[config.mk]
export PLATFORM = ihp-sg13g2
export DESIGN_NAME = lnic_net_rx_buffer
export DESIGN_NICKNAME = d
export VERILOG_FILES = /design/src/rtl/lnic_net_rx_buffer.sv
export SDC_FILE = /design/constraint.sdc
export NUM_CORES = 1
export LEC_CHECK = 0
export BUFFER_PORTS_ARGS = -buffer_cell sg13g2_buf_2
export CORE_ASPECT_RATIO = 1.75
export CORE_MARGIN = 20
export CORE_UTILIZATION = 30
export CTS_BUF_LIST = sg13g2_buf_8 sg13g2_buf_16
export CTS_CLUSTER_SIZE = 4
export DETAILED_ROUTE_END_ITERATION = 8
export GPL_ROUTABILITY_DRIVEN = 0
export SYNTH_ARGS = -nofsm -noshare
export SYNTH_HDL_FRONTEND = slang
export SYNTH_SLANG_ARGS = --single-unit
[constraint.sdc]
create_clock -name clock -period 2.46 [get_ports clock]
set_input_delay 0.369 -clock clock [delete_from_list [all_inputs] [get_ports clock]]
set_output_delay 0.369 -clock clock [all_outputs]
set_load 0.02 [all_outputs]
[src/rtl/lnic_net_rx_buffer.sv]
// Receive-side store-and-forward packet buffer.
// The network endpoint pushes words with no backpressure; words land in a
// circular buffer behind a speculative write pointer and only become visible
// downstream once the packet's last word is committed. A packet that would
// overflow the buffer is rolled back and dropped in full.
// Optional build macro: LNIC_RX_BUF_DROP_CNT_EN implements the saturating
// drop_count register; without it drop_count is tied to zero.
//
// Handshake: a word moves on the output stream in any cycle where
// out_valid && out_ready are both high at the rising edge of clock; while
// out_valid is high and out_ready is low, out_bits_* hold steady. The input
// side has no ready: every net_in_valid word is either stored or dropped.
module lnic_net_rx_buffer #(
  parameter int DEPTH  = 16,
  parameter int ADDR_W = $clog2(DEPTH)
) (
  input  logic              clock,
  input  logic              reset,
  input  logic              net_in_valid,
  input  logic [63:0]       net_in_bits_data,
  input  logic [7:0]        net_in_bits_keep,
  input  logic              net_in_bits_last,
  output logic              out_valid,
  input  logic              out_ready,
  output logic [63:0]       out_bits_data,
  output logic [7:0]        out_bits_keep,
  output logic              out_bits_last,
  output logic [ADDR_W:0]   pkt_count,
  output logic              drop_pulse,
  output logic [31:0]       drop_count
);

  typedef enum logic [0:0] {
    ST_ACCEPT = 1'b0,
    ST_DROP   = 1'b1
  } state_t;

  localparam logic [ADDR_W:0] PTR_ONE = (ADDR_W+1)'(1);
  localparam logic [ADDR_W:0] DEPTH_P = (ADDR_W+1)'(DEPTH);

  // FSM state; kept as a plainly named signal so checkers can bind to it
  state_t state_q;
  state_t state_d;

  logic [ADDR_W:0] wr_ptr;
  logic [ADDR_W:0] commit_ptr;
  logic [ADDR_W:0] rd_ptr;
  logic [ADDR_W:0] used_cnt;
  logic [ADDR_W-1:0] wr_idx;
  logic [ADDR_W-1:0] rd_idx;

  logic [63:0] mem_data [DEPTH];
  logic [7:0]  mem_keep [DEPTH];
  logic        mem_last [DEPTH];

  logic space;
  logic do_write;
  logic do_commit;
  logic do_drop;
  logic pop;
  logic pop_last;

  assign wr_idx   = wr_ptr[ADDR_W-1:0];
  assign rd_idx   = rd_ptr[ADDR_W-1:0];
  // Occupancy counts uncommitted words too, and uses rd_ptr from the start of
  // the cycle, so a pop in the same cycle does not make room.
  assign used_cnt = wr_ptr - rd_ptr;
  assign space    = (used_cnt < DEPTH_P);

  assign out_valid = (rd_ptr != commit_ptr);
  assign pop       = out_valid && out_ready;
  assign pop_last  = pop && mem_last[rd_idx];

  // Gated by out_valid so the outputs read as zero when nothing is presented
  // (in particular straight out of reset, before memory holds real data).
  assign out_bits_data = out_valid ? mem_data[rd_idx] : 64'd0;
  assign out_bits_keep = out_valid ? mem_keep[rd_idx] : 8'd0;
  assign out_bits_last = out_valid ? mem_last[rd_idx] : 1'b0;

  // Next-state and write/commit/drop decisions for the input side
  always_comb begin
    state_d   = state_q;
    do_write  = 1'b0;
    do_commit = 1'b0;
    do_drop   = 1'b0;
    case (state_q)
      ST_ACCEPT: begin
        if (net_in_valid) begin
          if (space) begin
            do_write  = 1'b1;
            do_commit = net_in_bits_last;
          end else begin
            do_drop = 1'b1;
            if (!net_in_bits_last) begin
              state_d = ST_DROP;
            end
          end
        end
      end
      ST_DROP: begin
        if (net_in_valid && net_in_bits_last) begin
          state_d = ST_ACCEPT;
        end
      end
      default: state_d = ST_ACCEPT;
    endcase
  end

  // FSM state register
  always_ff @(posedge clock) begin
    if (reset) begin
      state_q <= ST_ACCEPT;
    end else begin
      state_q <= state_d;
    end
  end

  // Write, commit and read pointers; a drop rolls the write pointer back
  always_ff @(posedge clock) begin
    if (reset) begin
      wr_ptr     <= '0;
      commit_ptr <= '0;
      rd_ptr     <= '0;
    end else begin
      if (do_write) begin
        wr_ptr <= wr_ptr + PTR_ONE;
      end else if (do_drop) begin
        wr_ptr <= commit_ptr;
      end
      if (do_commit) begin
        commit_ptr <= wr_ptr + PTR_ONE;
      end
      if (pop) begin
        rd_ptr <= rd_ptr + PTR_ONE;
      end
    end
  end

  // Buffer storage; contents need no reset because pointers guard visibility
  always_ff @(posedge clock) begin
    if (do_write) begin
      mem_data[wr_idx] <= net_in_bits_data;
      mem_keep[wr_idx] <= net_in_bits_keep;
      mem_last[wr_idx] <= net_in_bits_last;
    end
  end

  // Committed-packet count; simultaneous commit and last-pop cancel out
  always_ff @(posedge clock) begin
    if (reset) begin
      pkt_count <= '0;
    end else if (do_commit && !pop_last) begin
      pkt_count <= pkt_count + PTR_ONE;
    end else if (!do_commit && pop_last) begin
      pkt_count <= pkt_count - PTR_ONE;
    end
  end

  // One-cycle registered pulse for each dropped packet
  always_ff @(posedge clock) begin
    if (reset) begin
      drop_pulse <= 1'b0;
    end else begin
      drop_pulse <= do_drop;
    end
  end

`ifdef LNIC_RX_BUF_DROP_CNT_EN
  // Saturating count of dropped packets
  always_ff @(posedge clock) begin
    if (reset) begin
      drop_count <= 32'd0;
    end else if (do_drop && (drop_count != 32'hFFFF_FFFF)) begin
      drop_count <= drop_count + 32'd1;
    end
  end
`else
  assign drop_count = 32'd0;
`endif

endmodule

======== After elaboration in Yosys (flattened, before gate mapping) ========
Memories as Yosys holds them, arrays and structs flattened. A register that Yosys moved wholly into a read port is not among the register bits.
Cells that the tools add are included.
Widths: inputs -> output; s select.
cells by class
  add/subtract/negate cells ............... 5
  multipliers ............................. 0
  divide/modulo/power cells ............... 0
  order comparisons ....................... 1
  equality and inequality tests ........... 1
  shift-type cells ........................ 0
  multiplexer cells ....................... 29
  bitwise gates (word level) .............. 1
  reduce and logical (&&, ||, !) cells .... 9
operators by type and width
  kind                 count
  $mux 64              1
  $mux 4               6
  $mux 5               4
  $mux 1               16
  $add 5x1->5 const B  3
  $mux 8               1
  $logic_and 1x1->1    5
  $lt 5x5->1 const B   1
  $ne 5x5->1           1
  $sub 5x1->5 const B  1
  $sub 5x5->5          1
  $reduce_bool 2->1    2
  $logic_not 1->1      2
  $pmux 1 s2           1
  $not 1->1            1
storage, ports and cells
  register bits ........................... 22
  latch bits .............................. 0
  memory bits (writable) .................. 1168
  bits in read-only memories .............. 0
  input port bits ......................... 77
  output and inout bits ................... 112
  logic and storage cells ................. 55
  memories ................................ 3
memory list
  memory    depth  bits a word  rd ports  clocked after memory_dff  wr ports  line  text
  mem_data  16     64           1         1                         1         52    logic [63:0] mem_data [DEPTH];
  mem_keep  16     8            1         1                         1         53    logic [7:0] mem_keep [DEPTH];
  mem_last  16     1            1         1                         1         54    logic mem_last [DEPTH];

======== Depth between registers and ports, before layout ========
Gate-level depths: netlist (run 1).
  depth in word-level cells ............... 9
  depth in mapped cells ................... 14

======== Least setup slack after synthesis (run 1) ========
OpenSTA, ideal clock, no wires.
  kind .................................... register to output
  start ................................... register with a tool-made name
  end ..................................... output port out_bits_data[10]
  arrival time ............................ 1.436 ns
  setup slack ............................. 0.655 ns
  cell stages (with the launch flop) ...... 8
  buffers on the path ..................... 4
  path through ............................ dfrbpq_1 -> buf_2 -> buf_2 -> buf_2 -> buf_1 -> mux4_1 -> mux4_1 -> and2_1
RTL lines
  item       line  text
  to (decl)  25    output logic [63:0] out_bits_data,

==> results of run 1 <==
==> per-stage QoR <==
step	utilization (%)	setup TNS, ns	setup WS, ns	power [mW]
5_1_grt	38.63	-0.3112	-0.05401	79.06
2_1_floorplan	-	0	0.6555	41.40
3_5_place_dp	33.25	0	0.2522	45.63
3_3_place_gp	33.25	0	0.2053	45.44
6_report	38.63	0	0.1818	76.67
4_1_cts	38.58	0	0.004011	77.15
==> cells in the mapped netlist, drive strengths merged <==
cell    instances  area, sq um
a221oi          2        29.03
nand2b          3        27.22
or4             1        14.52
xor2            9        130.6
inv             7        38.10
nor2b           7        63.50
mux4          365        13910
nor4            3        54.43
and3            5        63.50
nand2          13        101.6
a22oi           7        75.94
dfrbpq       1194        58490
or3             1        12.70
a21oi           6        54.43
mux2         1175        21320
and2           75        680.4
nor2           36        261.3
nand4           4        43.55
a21o            1        12.70
tielo           1        7.258
xnor2           8        116.1
tiehi           1        7.258
and4            3        43.55
nor3           18        177.8
or2             1        9.072
nand3          13        117.9
buf           442         5320
o21ai           4        36.29
==> state kept, by name (all words and copies together) (netlist names), named ones only <==
signal      flops
commit_ptr      5
drop_pulse      1
mem_data     1024
mem_keep      128
mem_last       16
pkt_count       5
rd_ptr          5
state_q         1
wr_ptr          5
==> metal layers <==
metal	vias up	track usage (%)	wire length [um]
Metal5	-	0	0
Metal1	16450	-	-
Metal2	14760	17.38	118300
Metal3	227	9.798	82110
Metal4	0	0.03826	2001
==> path summary, 6_finish.rpt <==
| path | startpoint | cells after the start | end | slack, ns |
|---|---|---|---|---|
| setup / recovery | register | 8 | out_bits_data[23] | 0.18 |
| hold / removal | reset | 2 | pkt_count[0] | 0.14 |
| setup reg to reg | rd_ptr[2] | 9 | mem_data[14][49] | 0.21 |
| hold reg to reg | state_q | 2 | state_q | 0.29 |
==> logic make-up after synthesis <==
family          after synthesis
compound gates               20
buf+inv                     449
flops                      1194
xor+xnor                     17
simple gates                183
other cells                   2
mux                        1540
==> area by class of cell <==
cell class	instances	area [sq um]
Clock buffer	393	17830
Clock inverter	1	7.258
Multi-Input combinational cell	1760	37350
Fill cell	19370	205600
Inverter	7	38.10
Antenna cell	1	5.443
Tie cell	1226	8898
Sequential cell	1194	58500
Timing Repair Buffer	699	6782
==> report_power, final <==
group          switching (mW)  internal (mW)
sequential               1.32           31.6
combinational            5.53           6.73
clock                    8.32           23.1
total                    15.2           61.5
==> repair_timing <==
action | 4_1_cts | 5_1_grt
pin swaps | 0 | 0
resized for setup | 9 | 23
setup endpoints to repair | 70 | 45
hold buffers | 0 | 0
setup buffers | 2 | 2
==> key figures, run 1 <==
STA
  • Fin. max-slew vios: 0
  • Setup violators final: 0
  • Max Clock Skew: 0.01175 ns
  • Worst slew margin: 85.17%
  • Period utilization: 92.61%
  • Endpoints failing hold: 0
  • Final hold slack: 0.1372 ns
  • Max-fanout violation count: 0
  • Fmax: 0.4389 GHz
  • Unrepaired setup endpoints after global routing: yes
  • Min Tclk post-route: 2.278 ns
  • Worst-Margin Slew: 0.3718 ns

Cells and area
  • Commonest non-fill, non-tap cell in the layout: tiehi
  • Design area: 129400 sq um
  • Synth-to-Final Area Change: 27.85%
  • Share of layout cells above drive strength 1: 14.87%
  • Commonest cells after routing, fill and taps aside: tiehi (1194), dfrbpq_1 (1191), mux2_1 (1175), buf_16 (394), mux4_1 (365)
  • Layout net count: 5337
  • Final non-filler cell total: 5281

Global route
  • Gr ovfl total: 0
  • First-pass GRT wire length: 294300 um
  • Pin count of the biggest net entering global routing: 9
  • Vias in the first global route: 35020
  • Total track usage: 6.628%
  • Initial antenna violation count: 3

CTS
  • Max H-tree Level: 6
  • Clk sinks: 1194
  • Clock Latency Late Sink: 0.41 ns
  • CTS tree: done
  • CTS buffer count: 372
  • Worst-path clk slew: 0.02 ns
  • Clk buf depth: 4
  • Root buf cell: buf_16

Floorplanning
  • Rows: 202
  • Initial core utilization: 30.22%
  • Core region area: 335000 sq um
  • Tapcell Cnt: 0
  • Die area: 387300 sq um
  • Die Ht: 808.4 um
  • I/O pin total: 189
  • Die Span X: 479.1 um

Routing
  • DR vias/cell: 5.954
  • Routed Antenna Nets: 0
  • # DRC: 0
  • DRT iter0 DRCs: 1259
  • Routed WL: 202400 um
  • Routed vias: 31440
  • Initial DRT Pass Iterations: 5
  • WL per Instance: 38.33 um

Outcome
  • Status: finished, final reports clean

Setup path
  • Crit path kind: reg2out
  • CP max FO: 7
  • WP data arrival: 1.91 ns
  • Startpoint Class: register
  • Slowest-stage cell, CP: mux4_1
  • Crit-path cells: buf_2 > buf_8 > buf_4 > buf_1 > mux4_1 > mux4_1 > and2_1 > buf_2
  • Critical Path End Type: output pin
  • CP required: 2.09 ns
  • CP peak stage delay: 0.29 ns
  • CP delay by family, top: buffers and inverters
  • WP buf/inv: 5

Placement
  • PortBufs: 156
  • Detail Placement HPWL: 149100 um
  • Inst Count DP: 4882
  • DP Area: 111400 sq um

Synth
  • Post-synthesis cell area: 101200 sq um
  • Compound-Gate Fraction of Synth Area: 0.2059%
  • Simple-Gate Fraction of Synth Area: 1.651%
  • Sequential element share of the synthesized area: 57.79%
  • Post-Syn Area per Cell: 29.73 sq um
  • Largest family of logic cells by synthesized area: multiplexers
  • Netlist cell types: 35
  • Synth Instances: 3405
  • Post-synthesis mux area share: 34.80%
  • Synthesis-stage register bit count: 1194
  • XOR/XNOR Fraction of Synth Area: 0.2438%
  • Yosys warnings: 1

Power
  • Power density over the cells: 592.4 nW/um^2
  • Leak: 13950 nW
  • Max VDD drop: 11.00 mV

Flow run
  • # Max-Cap Violations: 0

Worst hold path
  • HP Class: in2reg
Note: power is estimated with default switching activity, not from simulation.
==> run 2: changes to the inputs <==
- CTS_BUF_LIST: sg13g2_buf_8 sg13g2_buf_16 -> sg13g2_buf_4 sg13g2_buf_8
==> run 2 against run 1 <==
  * Routed wire length decreased by 0.76%
  * Final cell count is 0.17% higher
  * Maximum frequency up 0.78%
  * Critical path depth grew 1
  * Register-to-register slack is essentially flat
  * Die area did not move
  * Global-route usage down 0.054 points
  * Worst setup slack better by 0.018 ns
  * Sequential share of layout area rose by 3.1 points
  * Power fell by 18%
  * Via count decreased by 0.78%
  * Worst hold slack got worse by 0.023 ns
  * Critical path type is now reg2reg
==> key figures, run 2 (synthesis gave the netlist of run 1 again) <==
Cells and area
  • Register Area: 58500 sq um (unchanged)
  • # fillers: 20110 (was 19370)
  • Share of layout cells above drive strength 1: 15.07% (was 14.87%)
  • Area of the multi-input gates: 37350 sq um (unchanged)
  • Most flops, register: mem_data (unchanged)
  • Commonest cells after routing, fill and taps aside: tiehi (1194), dfrbpq_1 (1191), mux2_1 (1175), buf_8 (448), mux4_1 (365) (was tiehi (1194), dfrbpq_1 (1191), mux2_1 (1175), buf_16 (394), mux4_1 (365))
  • Synth-to-Final Area Change: 19.71% (was 27.85%)
  • Design area: 121200 sq um (was 129400 sq um)
  • Biggest regs: mem_data (1024), mem_keep (128), mem_last (16) (unchanged)
  • Layout net count: 5346 (was 5337)
  • Largest register FFs: 1024 (unchanged)
  • Final non-filler cell total: 5290 (was 5281)
  • Commonest non-fill, non-tap cell in the layout: tiehi (unchanged)

Setup path
  • WP buf/inv: 2 (was 5)
  • R2r startpoint: rd_ptr[2] (unchanged)
  • Crit path kind: reg2reg (was reg2out)
  • Critical Path End Type: register (was output pin)
  • Startpoint Class: register (unchanged)
  • CP Depth: 9 (was 8)
  • CP required: 2.79 ns (was 2.09 ns)
  • Reg-to-Reg End: mem_data[14][53] (was mem_data[14][49])
  • Crit path launch: rd_ptr[2]
  • Slowest-stage cell, CP: nor2_1 (was mux4_1)
  • CP peak stage delay: 0.28 ns (was 0.29 ns)
  • CP max FO: 8 (was 7)
  • R2r setup slk: 0.20 ns (was 0.21 ns)
  • R2R depth: 9 (unchanged)
  • CP delay by family, top: simple AND/OR/NAND/NOR gates (was buffers and inverters)
  • Crit-path cells: or2_1 > a221oi_1 > a22oi_1 > xnor2_1 > nor2_1 > nand4_1 > buf_4 > buf_1 > mux2_1 (was buf_2 > buf_8 > buf_4 > buf_1 > mux4_1 > mux4_1 > and2_1 > buf_2)
  • Setup crit end: mem_data[14][53] (was out_bits_data[23])
  • WP data arrival: 2.59 ns (was 1.91 ns)

Power
  • Max VDD drop: 20.32 mV (was 11.00 mV)
  • Leak: 14190 nW (was 13950 nW)
  • Power density over the cells: 521.2 nW/um^2 (was 592.4 nW/um^2)
  • Total chip power: 63.15 mW (was 76.67 mW)

Routing
  • Initial DRT Pass Iterations: 4 (was 5)
  • WL per Instance: 37.98 um (was 38.33 um)
  • Routed Antenna Nets: 0 (unchanged)
  • # DRC: 0 (unchanged)
  • DRT iter0 DRCs: 1223 (was 1259)
  • DR vias/cell: 5.898 (was 5.954)
  • Routed WL: 200900 um (was 202400 um)
  • Routed vias: 31200 (was 31440)

Placement
  • DP Worst Slack: 0.2522 ns (unchanged)
  • Inst Count DP: 4882 (unchanged)
  • PortBufs: 156 (unchanged)
  • DP Area: 111400 sq um (unchanged)
  • Detail Placement HPWL: 149100 um (unchanged)

STA
  • Fmax: 0.4424 GHz (was 0.4389 GHz)
  • Setup violators final: 0 (unchanged)
  • Fin. max-slew vios: 0 (unchanged)
  • Min Tclk post-route: 2.261 ns (was 2.278 ns)
  • Setup WS post-layout: 0.1994 ns (was 0.1818 ns)
  • Endpoints failing hold: 0 (unchanged)
  • Worst slew margin: 84.63% (was 85.17%)
  • Max Clock Skew: 0.01640 ns (was 0.01175 ns)
  • Unrepaired setup endpoints after global routing: yes (unchanged)
  • Period utilization: 91.89% (was 92.61%)
  • Max-fanout violation count: 0 (unchanged)
  • Worst-Margin Slew: 0.3853 ns (was 0.3718 ns)

Global route
  • Total track usage: 6.574% (was 6.628%)
  • Initial antenna violation count: 3 (unchanged)
  • First-pass GRT wire length: 292300 um (was 294300 um)
  • Pin count of the biggest net entering global routing: 9 (unchanged)
  • Vias in the first global route: 34960 (was 35020)
  • Gr ovfl total: 0 (unchanged)

Floorplanning
  • Die Ht: 808.4 um (unchanged)
  • I/O pin total: 189 (unchanged)
  • Die area: 387300 sq um (unchanged)
  • Die Span X: 479.1 um (unchanged)
  • Rows: 202 (unchanged)
  • Core region area: 335000 sq um (unchanged)
  • Tapcell Cnt: 0 (unchanged)
  • Initial core utilization: 30.22% (unchanged)

CTS
  • Clk buf depth: 4 (unchanged)
  • CTS buffer count: 372 (unchanged)
  • Root buf cell: buf_8 (was buf_16)
  • Clk sinks: 1194 (unchanged)
  • Max H-tree Level: 6 (unchanged)
  • CTS tree: done (unchanged)
  • Worst-path clk slew: 0.03 ns (was 0.02 ns)
  • Clock Latency Late Sink: 0.46 ns (was 0.41 ns)

Flow run
  • # Max-Cap Violations: 0 (unchanged)

Worst hold path
  • HP Class: in2reg (unchanged)
  • Worst Hold Depth: 2 (unchanged)

Outcome
  • Status: finished, final reports clean (unchanged)
-- run 2: cell types whose count changed in the layout (fill, tap and decap cells not counted) --
cell           change
buf_8            +403
buf_16           -392
buf_1              -9
dlygate4sd3_1      +6
buf_2              +2
buf_4              -1
-- run 2: final cells by class --
type	count	share of cell area, %
clock inverters	1	0.005990
repair buffers	708	5.859
tie cells	1226	7.343
clock buffers	393	7.650
diodes	1	0.004492
flip-flops and latches	1194	48.28
multi-input cells	1760	30.83
inverters	7	0.03145
-- run 2: metrics by stage --
step	util (%)	hold slack (ns)	TNS (ns)
floorplan	-	0.2695	0
global placement	33.25	0.2795	0
detailed placement	33.25	0.2854	0
CTS	36.04	0.01230	0
global route	36.17	0.0007064	-0.006331
finish	36.17	0.1145	0
-- run 2: how the worst min path moves through the flow --
stage | endpoint | startpoint | slack (ns)
final | mem_data[1][18] | net_in_bits_data[18] | 0.11
after global routing | mem_data[6][37] | net_in_bits_data[37] | 0.0007
after CTS | pkt_count[0] | reset | 0.01
after detailed placement | state_q | state_q | 0.29
after global placement | state_q | state_q | 0.28
after floorplan | state_q | state_q | 0.27
-- run 2: where the power goes --
group          total [mW]  internal [mW]  switching [mW]
combinational        12.3           6.74            5.52
clock                18.0           11.7            6.31
sequential           32.9           31.6            1.30
-- run 2: routing by layer --
metal,global-route usage (%),vias to the layer above,wire length [um]
Metal4,0.05951,2,1502
Metal2,17.17,14540,117800
Metal5,0,-,8
Metal3,9.753,196,81610
Metal1,-,16470,-
-- run 2: what timing repair did --
action                     CTS  global route
setup endpoints to repair   71            69
hold endpoints to repair     0             8
hold buffers                 0             6
resized for setup           16            50
pin swaps                    0             0
setup buffers                2             5
